**config.mk**
```make
export PLATFORM = asap7
export DESIGN_NAME = motion_cmd_sequencer
export DESIGN_NICKNAME = d
export VERILOG_FILES = /design/src/rtl/motion_pkg.sv /design/src/rtl/cmd_fifo.sv /design/src/rtl/motion_cmd_sequencer.sv
export SDC_FILE = /design/constraint.sdc
export NUM_CORES = 1
export LEC_CHECK = 0
export ABC_AREA = 0
export BUFFER_PORTS_ARGS = -buffer_cell BUFx2_ASAP7_75t_R
export CAP_MARGIN = 20
export CORE_UTILIZATION = 25
export CORNER = BC
export CTS_CLUSTER_SIZE = 28
export DETAILED_ROUTE_END_ITERATION = 8
export GPL_ROUTABILITY_DRIVEN = 0
export MAX_ROUTING_LAYER = M5
export PLACE_DENSITY = 0.41
export SYNTH_ARGS = -nofsm -noshare
export SYNTH_HDL_FRONTEND = slang
export SYNTH_SLANG_ARGS = --single-unit
```
**constraint.sdc**
```tcl
# times in ps, capacitances in fF
create_clock -name clk -period 740 [get_ports clk]
set_input_delay 37 -clock clk [delete_from_list [all_inputs] [get_ports clk]]
set_output_delay 37 -clock clk [all_outputs]
set_load 5 [all_outputs]
```
**src/rtl/motion_pkg.sv**
```systemverilog
// motion_pkg
// Shared definitions for the motion command sequencer:
//   - motor speed words (ZERO, PULL, PUSH, DN)
//   - ASCII command byte codes
//   - sequencer state enum {IDLE, LOAD, RAMP, HOLD}
//   - cmd_decode : byte -> valid flag plus four 9-bit motor targets
//   - cmd_known  : byte -> 1 when the byte is a recognised command
// Slew limiting is enabled in the sequencer by defining MOTION_SLEW_EN.
package motion_pkg;

  localparam logic [8:0] ZERO = 9'h000;
  localparam logic [8:0] PULL = 9'h002;
  localparam logic [8:0] PUSH = 9'h080;
  localparam logic [8:0] DN   = 9'h0FF;

  localparam logic [7:0] CMD_FWD   = 8'h66;  // 'f'
  localparam logic [7:0] CMD_BACK  = 8'h62;  // 'b'
  localparam logic [7:0] CMD_RIGHT = 8'h72;  // 'r'
  localparam logic [7:0] CMD_LEFT  = 8'h6C;  // 'l'
  localparam logic [7:0] CMD_UP    = 8'h75;  // 'u'
  localparam logic [7:0] CMD_DOWN  = 8'h64;  // 'd'
  localparam logic [7:0] CMD_STOP  = 8'h73;  // 's'

  typedef enum logic [1:0] {IDLE, LOAD, RAMP, HOLD} state_t;

  // Element [m] of target is the speed target for motor m.
  typedef struct packed {
    logic             valid;
    logic [3:0][8:0]  target;
  } decode_t;

  // Packs per-motor targets so that motor 0 lands in element [0].
  function automatic logic [3:0][8:0] pack4(input logic [8:0] m0, input logic [8:0] m1,
                                            input logic [8:0] m2, input logic [8:0] m3);
    return {m3, m2, m1, m0};
  endfunction

  function automatic decode_t cmd_decode(input logic [7:0] b);
    decode_t d;
    d.valid  = 1'b1;
    d.target = pack4(ZERO, ZERO, ZERO, ZERO);
    case (b)
      CMD_FWD:   d.target = pack4(PULL, PULL, PUSH, PUSH);
      CMD_BACK:  d.target = pack4(PUSH, PUSH, PULL, PULL);
      CMD_RIGHT: d.target = pack4(PUSH, PULL, PULL, PUSH);
      CMD_LEFT:  d.target = pack4(PULL, PUSH, PUSH, PULL);
      CMD_UP:    d.target = pack4(PULL, PULL, PULL, PULL);
      CMD_DOWN:  d.target = pack4(DN, DN, DN, DN);
      CMD_STOP:  d.target = pack4(ZERO, ZERO, ZERO, ZERO);
      default:   d.valid  = 1'b0;
    endcase
    return d;
  endfunction

  function automatic logic cmd_known(input logic [7:0] b);
    return b inside {CMD_FWD, CMD_BACK, CMD_RIGHT, CMD_LEFT, CMD_UP, CMD_DOWN, CMD_STOP};
  endfunction

endpackage

```
**src/rtl/cmd_fifo.sv**
```systemverilog
// cmd_fifo
// Small synchronous FIFO holding raw command bytes.
//   clk, rst : clock, asynchronous active-high reset
//   push/din : write din when not full
//   pop/dout : dout shows the head; pop removes it when not empty
//   flush    : empties the FIFO (takes priority over push and pop)
//   full, empty : derived from the registered occupancy count
module cmd_fifo #(
  parameter int DEPTH = 4,
  parameter int WIDTH = 8
) (
  input  logic             clk,
  input  logic             rst,
  input  logic             push,
  input  logic             pop,
  input  logic             flush,
  input  logic [WIDTH-1:0] din,
  output logic [WIDTH-1:0] dout,
  output logic             full,
  output logic             empty
);

  localparam int AW = $clog2(DEPTH);
  localparam logic [AW:0] FULL_COUNT = DEPTH[AW:0];

  logic [WIDTH-1:0] mem [DEPTH];
  logic [AW-1:0]    wr_ptr;
  logic [AW-1:0]    rd_ptr;
  logic [AW:0]      count;
  logic             do_push;
  logic             do_pop;

  assign full    = (count == FULL_COUNT);
  assign empty   = (count == '0);
  assign do_push = push && !full;
  assign do_pop  = pop && !empty;
  assign dout    = mem[rd_ptr];

  // Pointers wrap naturally because DEPTH is a power of two.
  always_ff @(posedge clk or posedge rst) begin
    if (rst) begin
      wr_ptr <= '0;
      rd_ptr <= '0;
      count  <= '0;
    end else if (flush) begin
      wr_ptr <= '0;
      rd_ptr <= '0;
      count  <= '0;
    end else begin
      if (do_push) wr_ptr <= wr_ptr + AW'(1);
      if (do_pop)  rd_ptr <= rd_ptr + AW'(1);
      case ({do_push, do_pop})
        2'b10:   count <= count + (AW+1)'(1);
        2'b01:   count <= count - (AW+1)'(1);
        default: count <= count;
      endcase
    end
  end

  // Storage needs no reset; occupancy alone decides what is valid.
  always_ff @(posedge clk) begin
    if (do_push && !flush) mem[wr_ptr] <= din;
  end

endmodule

```
**src/rtl/motion_cmd_sequencer.sv**
```systemverilog
// motion_cmd_sequencer
// Queues motion command bytes and executes them one at a time, driving
// the four PWM timer speed words. Each command's targets are reached
// (slew-limited when MOTION_SLEW_EN is defined, otherwise in one cycle)
// and then held for HOLD_TICKS ticks. 's' flushes the queue and ramps
// every motor to zero from any state.
//   clk, rst              : clock, asynchronous active-high reset
//   tick                  : one-cycle timebase strobe
//   cmd_valid, cmd_byte   : offered ASCII command
//   cmd_ready             : queue has room (registered occupancy only)
//   speed0..speed3        : motor speed words
//   busy                  : sequencer not IDLE
//   err_cmd               : one-cycle pulse after an unknown byte is dropped
// Configuration macro: MOTION_SLEW_EN
module motion_cmd_sequencer
  import motion_pkg::*;
#(
  parameter int         FIFO_DEPTH = 4,
  parameter int         HOLD_TICKS = 250,
  parameter logic [8:0] RAMP_STEP  = 9'h08
) (
  input  logic       clk,
  input  logic       rst,
  input  logic       tick,
  input  logic       cmd_valid,
  input  logic [7:0] cmd_byte,
  output logic       cmd_ready,
  output logic [8:0] speed0,
  output logic [8:0] speed1,
  output logic [8:0] speed2,
  output logic [8:0] speed3,
  output logic       busy,
  output logic       err_cmd
);

  localparam int HW = $clog2(HOLD_TICKS + 1);

  state_t          state_q;
  state_t          state_d;
  logic [HW-1:0]   hold_cnt;
  logic [3:0][8:0] target_q;
  logic [3:0][8:0] speed_q;
  logic [8:0]      speed_nxt [4];

  logic       fifo_full;
  logic       fifo_empty;
  logic       fifo_push;
  logic       fifo_pop;
  logic [7:0] fifo_head;
  decode_t    head_dec;

  logic is_stop;
  logic stop_evt;
  logic accept;
  logic ramp_en;
  logic ramp_done;

  assign cmd_ready = !fifo_full;
  assign is_stop   = (cmd_byte == CMD_STOP);
  // 's' is taken even when the queue is full.
  assign stop_evt  = cmd_valid && is_stop;
  assign accept    = cmd_valid && (cmd_ready || is_stop);
  assign fifo_push = accept && !is_stop && cmd_known(cmd_byte);
  assign head_dec  = cmd_decode(fifo_head);

  cmd_fifo #(
    .DEPTH (FIFO_DEPTH),
    .WIDTH (8)
  ) u_fifo (
    .clk   (clk),
    .rst   (rst),
    .push  (fifo_push),
    .pop   (fifo_pop),
    .flush (stop_evt),
    .din   (cmd_byte),
    .dout  (fifo_head),
    .full  (fifo_full),
    .empty (fifo_empty)
  );

  // Per-motor next speed while ramping.
  for (genvar m = 0; m < 4; m++) begin : g_motor
`ifdef MOTION_SLEW_EN
    logic [8:0] step_val;
    // Move by at most RAMP_STEP; the guarded add/subtract can never wrap.
    always_comb begin
      step_val = target_q[m];
      if (target_q[m] > speed_q[m]) begin
        if ((target_q[m] - speed_q[m]) > RAMP_STEP) step_val = speed_q[m] + RAMP_STEP;
      end else if ((speed_q[m] - target_q[m]) > RAMP_STEP) begin
        step_val = speed_q[m] - RAMP_STEP;
      end
    end
    assign speed_nxt[m] = step_val;
`else
    assign speed_nxt[m] = target_q[m];
`endif
  end

`ifdef MOTION_SLEW_EN
  assign ramp_en   = (state_q == RAMP) && tick && !stop_evt;
  assign ramp_done = (speed_q == target_q);
`else
  logic unused_ramp_step;
  assign unused_ramp_step = ^RAMP_STEP;
  assign ramp_en   = (state_q == RAMP) && !stop_evt;
  assign ramp_done = 1'b1;
`endif

  // State register.
  always_ff @(posedge clk or posedge rst) begin
    if (rst) state_q <= IDLE;
    else     state_q <= state_d;
  end

  // Next state and FIFO pop; a stop byte overrides whatever the state wanted.
  always_comb begin
    state_d  = state_q;
    fifo_pop = 1'b0;
    case (state_q)
      IDLE: if (!fifo_empty) state_d = LOAD;
      LOAD: begin
        fifo_pop = 1'b1;
        state_d  = RAMP;
      end
      RAMP: if (ramp_done) state_d = HOLD;
      HOLD: if (tick && hold_cnt == HW'(1)) state_d = fifo_empty ? IDLE : LOAD;
      default: state_d = IDLE;
    endcase
    if (stop_evt) begin
      state_d  = RAMP;
      fifo_pop = 1'b0;
    end
  end

  // Hold counter is loaded as the ramp completes and counts ticks down.
  always_ff @(posedge clk or posedge rst) begin
    if (rst)                                hold_cnt <= '0;
    else if (stop_evt)                      hold_cnt <= '0;
    else if (state_q == RAMP && ramp_done)  hold_cnt <= HW'(HOLD_TICKS);
    else if (state_q == HOLD && tick)       hold_cnt <= hold_cnt - HW'(1);
  end

  // Targets change only on stop (to zero) or when a command is popped.
  always_ff @(posedge clk or posedge rst) begin
    if (rst)                                      target_q <= '0;
    else if (stop_evt)                            target_q <= '0;
    else if (state_q == LOAD && head_dec.valid)   target_q <= head_dec.target;
  end

  // Speeds move only while ramping, so cmd_byte never reaches them combinationally.
  always_ff @(posedge clk or posedge rst) begin
    if (rst)          speed_q <= '0;
    else if (ramp_en) speed_q <= {speed_nxt[3], speed_nxt[2], speed_nxt[1], speed_nxt[0]};
  end

  // Unknown bytes are swallowed and flagged one cycle later.
  always_ff @(posedge clk or posedge rst) begin
    if (rst) err_cmd <= 1'b0;
    else     err_cmd <= accept && !cmd_known(cmd_byte);
  end

  assign busy   = (state_q != IDLE);
  assign speed0 = speed_q[0];
  assign speed1 = speed_q[1];
  assign speed2 = speed_q[2];
  assign speed3 = speed_q[3];

endmodule
```
==> metrics.log, run 1 <==
[metrics] detailed-route via count: 3649
[metrics] Max Buffers Root-to-Sink: 2
[metrics] synthesized area: 55.5 um2
[metrics] CTS sink count: 68
[metrics] final worst-path cycle share: 41.2%
[metrics] slack of the worst reg-to-reg path: 435 ps
[metrics] Hold Violations, Final: 0
[metrics] power consumption: 0.363 mW
[metrics] fraction of final layout cells with drive strength greater than 1: 32.5%
[metrics] total of max-cap violations: 0
[metrics] clock transition time at the flip-flop clock pins of the worst setup and hold paths: 20 ps
[metrics] worst vdd ir: 1.28 mV
[metrics] Post-synth ARST share: 52.9%
[metrics] dpl hpwl: 797 um
[metrics] Slew @ Worst Pin: 163 ps
[metrics] Yosys top cell by area: DFFASRHQNx1
[metrics] crit-path cells: INVx3 > AO211x2 > AOI211x1 > AO21x1 > AO32x2 > NAND2x1 > OA211x2
[metrics] r2r endpoint: speed_nxt[10]
[metrics] worst reg2reg path startpoint: u_fifo.rd_ptr[1]
[metrics] average via count per standard cell: 6.21
[metrics] hold slack final: 6.20 ps
[metrics] placed cell count: 570
[metrics] average detailed-routed wire length per instance: 1.87 um
[metrics] Hold EP: u_fifo.mem[1][2]
[metrics] Resized cells post-CTS: 0
[metrics] final number of setup-violating endpoints: 0
[metrics] number of nets in the layout: 487
[metrics] final critical delay including setup and external delays: 305 ps
[metrics] placement row count: 54
[metrics] power per cell area: 5780 mW/mm2
[metrics] synthesized netlist cell count: 421
[metrics] dominant cell by count in the synthesized netlist: INVx1
[metrics] fraction of post-synthesis cell area in the top cell type by area: 24.6%
[metrics] number of routed nets with antenna violations: 0
[metrics] Die Width: 16.9 um
[metrics] count of state elements after synthesis: 68
[metrics] diodes inserted: 0
[metrics] clock latency of the later-clocked register in the worst-skew pair: 49 ps
[metrics] largest fanout on the critical path: 23
[metrics] total routing resource utilization after global routing: 6.18%
[metrics] Die H: 16.9 um
[metrics] first-pass GRT wire length: 1720 um
[metrics] ranking of synthesized cells by instance count: 49 x INVx1, 37 x BUFx2, 36 x DFFASRHQNx1, 35 x AO21x1
[metrics] pre-CTS worst setup slack: 411 ps
[metrics] largest stage delay on the critical path: 97 ps
[metrics] Inserted Clock Buffers: 9
[metrics] finished layout cell area: 62.8 um2
[metrics] 1st-pass router iterations: 4
[metrics] total die area: 286 um2
[metrics] maximum number of pins on one net before global-route repair: 37
[metrics] DRC marker count from the first detailed-route iteration: 85
[metrics] Placement Cell Area: 60.2 um2
[metrics] Worst Hold Depth: 2
[metrics] vias in the first global route: 3402
[metrics] maximum achievable frequency: 3280 MHz
[metrics] setup repair after global routing missed its margin: false
[metrics] WP data arrival: 340 ps
[metrics] area of the placeable core: 217 um2
[metrics] category of cells accounting for the largest share of critical-path delay: compound AO/OA/AOI/OAI gates
[metrics] Ports: 51
[metrics] postcts setup bufs: 0
[metrics] crit end category: register
[metrics] tightest slew margin relative to the limit: 48.9%
[metrics] standard cell with the maximum stage delay on the critical path: DFFASRHQNx1
[metrics] Worst Skew: 3.59 ps
[metrics] CTS tree: built
[metrics] quantity of I/O buffers inserted on ports: 46
[metrics] drt drc: 0
[metrics] library cell used as clock root buffer: BUFx4
[metrics] HP Start: cmd_byte[2]
[metrics] crit path launch type: register
[metrics] top area cells in the synthesized netlist: DFFASRHQNx1 25%, DFFHQNx1 17%, AO21x1 5.5%, NAND2x1 5.0%, AND2x2 4.9%
[metrics] count of buffer and inverter cells on the critical path: 1
[metrics] Overflow after GRT: 0
[metrics] fin util: 29.0%
[metrics] WS Path Type: reg2reg
[metrics] CTS H-Tree Depth: 3
[metrics] required time worst endpoint: 774 ps
[metrics] Sum Neg Setup Slack: 0 ps
[metrics] total of hold buffers inserted after clock tree synthesis: 0
[metrics] outcome: complete, no violations
[metrics] average size of a mapped cell: 0.132 um2
[metrics] Synthesis Warnings: 1
[metrics] dominant register cell in the synthesized netlist: DFFASRHQNx1
[metrics] total detailed-routing wirelength: 1100 um
[metrics] Seq/Total Area, Yosys: 41.4%
[metrics] Lkg Pwr: 37.4 nW
[metrics] Max Transition Viols Final: 0
[metrics] logic depth of the worst register-to-register path: 7
[metrics] final std cells w/o fill: 588
[metrics] signed area change from the synthesized netlist to the final layout: 13.2%
[metrics] initial core utilization: 25.6%
[metrics] count of unique library cells instantiated by Yosys: 37
[metrics] final worst setup slack: 435 ps
[metrics] Min-Delay Path Class: in2reg
layout make-up:
type,count,area [um2]
clock inverter,5,0.467
fill,1029,154
clock buffer,11,1.79
tap,108,3.15
tie,40,1.75
inverter,51,2.32
timing repair buffer,48,3.69
multi-input combinational,257,26.7
sequential,68,23.0
logic make-up after synthesis:
logic type      Yosys count  synth area share [%]
compound gates          115                  24.8
other cells               2                 0.158
flops                    68                  41.4
simple gates            140                  22.8
buf+inv                  94                  10.4
xor+xnor                  2                 0.578
sequential cells by signal, summed over array words and instances (netlist names):
name	flops
hold_cnt	8
err_cmd	1
speed0	2
u_fifo.count	3
u_fifo.rd_ptr	2
speed1	2
speed3	3
speed_nxt	9
u_fifo.mem	32
speed2	2
state_q	2
u_fifo.wr_ptr	2
worst register-to-register path: cells and delay by family (launching register included):
family                 cells  stage delay (ps)
AO/OA/AOI/OAI              5              137
flip-flops                 1               97
AND/OR/NAND/NOR            1               21
buffers and inverters      1               36
how the worst max path moves through the flow:
stage	startpoint	endpoint	slack, ps	cells after the start
detailed placement	cmd_byte[3]	speed2[7]	411	7
global placement	cmd_byte[3]	speed0[1]	419	7
CTS	u_fifo.rd_ptr[1]	speed_nxt[10]	434	7
finish	u_fifo.rd_ptr[1]	speed_nxt[10]	435	7
global route	u_fifo.rd_ptr[1]	speed_nxt[10]	424	7
floorplan	u_fifo.rd_ptr[1]	speed_nxt[10]	497	8
where the power goes:
| group | internal, mW | switching, mW |
|---|---|---|
| Combinational | 0.0366 | 0.0441 |
| Clock | 0.0697 | 0.0592 |
| Sequential | 0.139 | 0.0148 |
layer usage:
metal	global-route usage [%]	routed length, um
M2	11.1	498
M3	9.06	511
M4	2.03	70
M5	0.986	18
M6	-	0
M7	-	0
layout by cell type (no fill, tap or decap), types with 2 or more instances in the layout:
| cell | netlist | routed |
|---|---|---|
| AND2x2 | 31 | 31 |
| AND2x4 | 2 | 2 |
| AND3x1 | 25 | 25 |
| AND4x1 | 9 | 9 |
| AO211x2 | 8 | 8 |
| AO21x1 | 35 | 35 |
| AO221x1 | 4 | 4 |
| AO32x1 | 2 | 2 |
| AOI211x1 | 4 | 4 |
| AOI21x1 | 12 | 12 |
| BUFx2 | 37 | 47 |
| BUFx24 | 0 | 2 |
| BUFx4 | 0 | 9 |
| DFFASRHQNx1 | 36 | 36 |
| DFFHQNx1 | 32 | 32 |
| INVx1 | 49 | 49 |
| INVx3 | 1 | 3 |
| INVx5 | 1 | 3 |
| NAND2x1 | 32 | 32 |
| NOR2x1 | 21 | 21 |
| OA211x2 | 19 | 19 |
| OA21x2 | 19 | 19 |
| OA221x2 | 2 | 2 |
| OAI21x1 | 6 | 6 |
| OR2x2 | 5 | 5 |
| OR3x1 | 11 | 11 |
| OR4x1 | 2 | 2 |
| TIEHIx1 | 1 | 36 |
| TIELOx1 | 1 | 4 |
| XNOR2x2 | 2 | 2 |
Note: power is estimated with default switching activity, not from simulation.
==> inputs of run 2 (changes only) <==
--- a/config.mk
+++ b/config.mk
@@ -14,7 +14,7 @@
 export DETAILED_ROUTE_END_ITERATION = 8
 export GPL_ROUTABILITY_DRIVEN = 0
 export MAX_ROUTING_LAYER = M5
-export PLACE_DENSITY = 0.41
+export PLACE_DENSITY = 0.42
 export SYNTH_ARGS = -nofsm -noshare
 export SYNTH_HDL_FRONTEND = slang
 export SYNTH_SLANG_ARGS = --single-unit
==> constraint.sdc (replaced) <==
# times in ps, capacitances in fF
create_clock -name clk -period 267 [get_ports clk]
set_input_delay 13.35 -clock clk [delete_from_list [all_inputs] [get_ports clk]]
set_output_delay 13.35 -clock clk [all_outputs]
set_load 5 [all_outputs]
==> metrics.log, run 2 (synthesized netlist as in run 1, its figures left out) <==
[metrics] diodes inserted: 0
[metrics] first-pass GRT wire length: 1760 um
[metrics] clock latency of the later-clocked register in the worst-skew pair: 49 ps
[metrics] logic depth of the worst register-to-register path: 7
[metrics] detailed-route via count: 3705
[metrics] crit-path cells: INVx5 > OA211x2 > OA211x2 > AO21x1 > AO32x2 > NAND2x1 > OA211x2
[metrics] slack of the worst reg-to-reg path: 15 ps
[metrics] 1st-pass router iterations: 4
[metrics] DRC marker count from the first detailed-route iteration: 51
[metrics] Resized cells post-CTS: 0
[metrics] hold slack final: 2.10 ps
[metrics] Min-Delay Path Class: in2async
[metrics] Die H: 16.9 um
[metrics] crit end category: register
[metrics] largest stage delay on the critical path: 64 ps
[metrics] sum of M4 wire segment lengths after detailed routing: 71 um
[metrics] flip-flop count of the largest register after layout: 32
[metrics] library cell used as clock root buffer: BUFx4
[metrics] number of fill cells in the layout: 1019
[metrics] Max Transition Viols Final: 0
[metrics] Hold Violations, Final: 0
[metrics] total detailed-routing wirelength: 1100 um
[metrics] standard cell with the maximum stage delay on the critical path: DFFASRHQNx1
[metrics] category of cells accounting for the largest share of critical-path delay: compound AO/OA/AOI/OAI gates
[metrics] Lkg Pwr: 39.4 nW
[metrics] outcome: complete, no violations
[metrics] final critical delay including setup and external delays: 252 ps
[metrics] maximum achievable frequency: 3960 MHz
[metrics] worst vdd ir: 3.98 mV
[metrics] setup repair after global routing missed its margin: false
[metrics] largest register by flop count: u_fifo.mem
[metrics] power consumption: 1.02 mW
[metrics] Max Buffers Root-to-Sink: 2
[metrics] Overflow after GRT: 0
[metrics] average via count per standard cell: 6.06
[metrics] WP data arrival: 287 ps
[metrics] Sequential cell area: 23.0 um2
[metrics] clock transition time at the flip-flop clock pins of the worst setup and hold paths: 20 ps
[metrics] Worst Skew: 4.19 ps
[metrics] largest fanout on the critical path: 10
[metrics] CTS H-Tree Depth: 3
[metrics] CTS sink count: 68
[metrics] maximum number of pins on one net before global-route repair: 37
[metrics] number of nets in the layout: 510
[metrics] DR WL M3: 506 um
[metrics] total of max-cap violations: 0
[metrics] total number of cells along the worst setup path: 7
[metrics] total of hold buffers inserted after clock tree synthesis: 13
[metrics] initial core utilization: 25.6%
[metrics] average detailed-routed wire length per instance: 1.80 um
[metrics] dpl hpwl: 835 um
[metrics] final worst-path cycle share: 94.5%
[metrics] power per cell area: 15800 mW/mm2
[metrics] Inserted Clock Buffers: 9
[metrics] routed length on M2: 503 um
[metrics] Ports: 51
[metrics] crit path launch type: register
[metrics] required time worst endpoint: 302 ps
[metrics] Die Width: 16.9 um
[metrics] CTS tree: built
[metrics] worst reg2reg path startpoint: u_fifo.rd_ptr[0]
[metrics] total routing resource utilization after global routing: 6.28%
[metrics] Sum Neg Setup Slack: 0 ps
[metrics] drt drc: 0
[metrics] top library cells by usage in the layout, fill and taps aside: 59 x BUFx2, 49 x INVx1, 36 x DFFASRHQNx1, 36 x TIEHIx1, 35 x AO21x1
[metrics] area of the multi-input gates: 26.7 um2
[metrics] number of routed nets with antenna violations: 0
[metrics] vias in the first global route: 3449
[metrics] fraction of final layout cells with drive strength greater than 1: 35.6%
[metrics] r2r endpoint: speed_nxt[10]
[metrics] final number of setup-violating endpoints: 0
[metrics] count of buffer and inverter cells on the critical path: 1
[metrics] postcts setup bufs: 0
[metrics] quantity of I/O buffers inserted on ports: 46
[metrics] WS Path Type: reg2reg
[metrics] placement row count: 54
[metrics] area of the placeable core: 217 um2
[metrics] tightest slew margin relative to the limit: 70.7%
[metrics] Slew @ Worst Pin: 93.7 ps
[metrics] cell mode on critical path: OA211x2
[metrics] most frequent standard cell in the layout excluding fill and tap cells: BUFx2
[metrics] signed area change from the synthesized netlist to the final layout: 16.5%
[metrics] total die area: 286 um2
## run 2: per-layer routing
layer / global-route usage [%] / share of wire (%) / up-vias
M4: 1.79 / 6.4 / 18
M2: 11.7 / 46 / 2046
M7: - / 0 / -
M3: 9.03 / 46 / 128
M1: - / - / 1513
M6: - / 0 / 0
M5: 1.10 / 1.8 / 0
## run 2: area by class of cell
class / instances / share of cell area (%)
tie cells: 40 / 2.71
flip-flops and latches: 68 / 35.5
well taps: 108 / 4.87
inverters: 51 / 3.59
clock buffers: 11 / 2.77
repair buffers: 71 / 8.37
clock inverters: 5 / 0.880
multi-input cells: 257 / 41.3
## run 2: how the worst max path moves through the flow
stage	start	end
after floorplan	u_fifo.rd_ptr[1]	speed_nxt[10]
after global placement	u_fifo.rd_ptr[0]	speed_nxt[10]
after detailed placement	u_fifo.rd_ptr[0]	speed_nxt[10]
after CTS	u_fifo.rd_ptr[0]	speed_nxt[10]
after global routing	u_fifo.rd_ptr[1]	speed_nxt[10]
final	u_fifo.rd_ptr[0]	speed_nxt[10]
## run 2: worst min-delay path: cells and delay by family
family,cells,cell delay (ps)
buffers and inverters,4,64
## run 2: power breakdown
group / switching (mW) / total, mW / internal [mW]
clock network: 0.174 / 0.371 / 0.197
logic: 0.124 / 0.228 / 0.104
registers: 0.0398 / 0.424 / 0.384
total: 0.338 / 1.02 / 0.685
## run 2: through the flow
| step | instance area [um2] | instances | util (%) | setup WS (ps) |
|---|---|---|---|---|
| after global placement | 61.3 | 582 | 28.3 | 22.0 |
| after CTS | 64.6 | 611 | 29.9 | 14.9 |
| after detailed placement | 61.3 | 582 | 28.3 | 19.8 |
| after global routing | 64.6 | 611 | 29.9 | 6.89 |
| after floorplan | 57.2 | 459 | - | 24.2 |
| final | 64.6 | 611 | 29.9 | 14.7 |
==> inputs of run 3 (changes only) <==
--- a/config.mk
+++ b/config.mk
@@ -13,6 +13,7 @@
 export CTS_CLUSTER_SIZE = 28
 export DETAILED_ROUTE_END_ITERATION = 8
 export GPL_ROUTABILITY_DRIVEN = 0
+export GPL_TIMING_DRIVEN = 0
 export MAX_ROUTING_LAYER = M5
 export PLACE_DENSITY = 0.42
 export SYNTH_ARGS = -nofsm -noshare
==> metrics.log, run 3 (synthesized netlist as in run 1, its figures left out) <==
[metrics] final number of setup-violating endpoints: 0
[metrics] Hold Violations, Final: 0
[metrics] CTS tree: built
[metrics] most frequent standard cell in the layout excluding fill and tap cells: BUFx2
[metrics] placement row count: 54
[metrics] Lkg Pwr: 40.9 nW
[metrics] signed area change from the synthesized netlist to the final layout: 19.6%
[metrics] tightest slew margin relative to the limit: 58.8%
[metrics] GRT M4 Usage: 2.13%
[metrics] GR peak layer: M2
[metrics] final worst setup slack: 11.4 ps
[metrics] dpl hpwl: 875 um
[metrics] required time worst endpoint: 310 ps
[metrics] final worst-path cycle share: 95.7%
[metrics] outcome: complete, no violations
[metrics] library cell used as clock root buffer: BUFx4
[metrics] average via count per standard cell: 5.99
[metrics] Min-Delay Path Class: in2reg
[metrics] Die Width: 16.9 um
[metrics] final critical delay including setup and external delays: 256 ps
[metrics] GR Util M2: 11.6%
[metrics] setup repair after global routing missed its margin: false
[metrics] number of fill cells in the layout: 1064
[metrics] CTS sink count: 68
[metrics] vias in the first global route: 3534
[metrics] Overflow after GRT: 0
[metrics] largest fanout on the critical path: 10
[metrics] drt drc: 0
[metrics] Slew @ Worst Pin: 132 ps
[metrics] Placement Cell Area: 63.8 um2
[metrics] largest register by flop count: u_fifo.mem
[metrics] quantity of I/O buffers inserted on ports: 44
[metrics] Die H: 16.9 um
[metrics] DRC marker count from the first detailed-route iteration: 107
[metrics] area of the multi-input gates: 26.7 um2
[metrics] top library cells by usage in the layout, fill and taps aside: 93 x BUFx2, 49 x INVx1, 36 x DFFASRHQNx1, 36 x TIEHIx1, 35 x AO21x1
[metrics] diodes inserted: 0
[metrics] finished layout cell area: 66.4 um2
[metrics] Sum Neg Setup Slack: 0 ps
[metrics] clock transition time at the flip-flop clock pins of the worst setup and hold paths: 18 ps
[metrics] Max Buffers Root-to-Sink: 2
[metrics] CTS H-Tree Depth: 3
[metrics] crit path launch type: register
[metrics] detailed-route via count: 3831
[metrics] total of max-cap violations: 0
[metrics] slack of the worst reg-to-reg path: 11 ps
[metrics] Max Transition Viols Final: 0
[metrics] WP data arrival: 299 ps
[metrics] maximum achievable frequency: 3910 MHz
[metrics] crit end category: register
[metrics] hold slack final: 3.23 ps
[metrics] clock latency of the later-clocked register in the worst-skew pair: 48 ps
[metrics] maximum number of pins on one net before global-route repair: 25
[metrics] pre-CTS worst setup slack: 6.34 ps
[metrics] fraction of final layout cells with drive strength greater than 1: 39.3%
[metrics] area of the placeable core: 217 um2
[metrics] worst vdd ir: 2.96 mV
[metrics] power consumption: 0.942 mW
[metrics] number of nets in the layout: 540
[metrics] flip-flop count of the largest register after layout: 32
[metrics] total detailed-routing wirelength: 1160 um
[metrics] total die area: 286 um2
[metrics] WS Path Type: reg2reg
[metrics] initial core utilization: 25.6%
[metrics] average detailed-routed wire length per instance: 1.82 um
[metrics] Sequential cell area: 23.0 um2
[metrics] Worst Skew: 3.40 ps
[metrics] total routing resource utilization after global routing: 6.61%
[metrics] first-pass GRT wire length: 1830 um
[metrics] number of routed nets with antenna violations: 0
[metrics] Ports: 51
[metrics] power per cell area: 14200 mW/mm2
[metrics] M3 layer usage reported by global route: 10.1%
[metrics] 1st-pass router iterations: 2
[metrics] Inserted Clock Buffers: 9
[run 3: changes by cell type in the layout (fill, tap and decap cells not counted), moves of 2 or more]
cell,change
BUFx2,+34
INVx3,+2
INVx6,-4
BUFx24,-2
BUFx12f,+2
BUFx3,-6
[run 3: per-layer routing]
layer / wire length [um] / part of all wire, % / up-vias
M7: 0 / 0 / -
M6: 0 / 0 / 0
M5: 11 / 0.95 / 0
M4: 79 / 6.8 / 13
M3: 555 / 48 / 129
M2: 516 / 44 / 2117
M1: - / - / 1572
[run 3: path summary, 6_finish.rpt]
check | from | end | cells past startpoint
max | u_fifo.rd_ptr[1] | speed_nxt[19] | 7
min | cmd_byte[3] | u_fifo.mem[2][3] | 4
max reg2reg | u_fifo.rd_ptr[1] | speed_nxt[19] | 7
min reg2reg | u_fifo.mem[1][6] | u_fifo.mem[1][6] | 1
max in group asynchronous | rst | u_fifo.wr_ptr[1] | 4
min in group asynchronous | rst | speed2[1] | 3
[run 3: through the flow]
step / util (%) / cells
after floorplan: - / 459
after global placement: 29.3 / 611
after detailed placement: 29.5 / 612
after CTS: 30.6 / 639
after global routing: 30.7 / 640
final: 30.7 / 640
[run 3: critical path, stage by stage (launching register included)]
cell and delay [ps]:
DFFASRHQNx1 55, BUFx2 32, OA211x2 32, OA211x2 26, AO21x1 20, AO32x2 37
AND2x4 21, OA221x2 27
[run 3: timing repair]
item / 4_1_cts / 5_1_grt
setup endpoints to repair: 0 / 3
resized for setup: 0 / 1
hold buffers: 12 / 0
endpoints found under the hold margin: 36 / 0
setup buffers: 0 / 1
[run 3: where the power goes]
group | switching, mW | internal, mW | total, mW | leakage (nW)
Sequential | 0.0382 | 0.385 | 0.423 | 8.43
Clock | 0.146 | 0.124 | 0.270 | 1.22
Combinational | 0.131 | 0.118 | 0.249 | 31.2
Total | 0.315 | 0.627 | 0.942 | 40.9
[run 3: layout make-up]
type,count,area share [%]
clock inverter,4,0.461
inverter,51,3.49
sequential,68,34.6
tap,108,4.75
timing repair buffer,58,6.68
buffer,43,5.16
tie,40,2.64
multi-input combinational,257,40.3
clock buffer,11,1.91
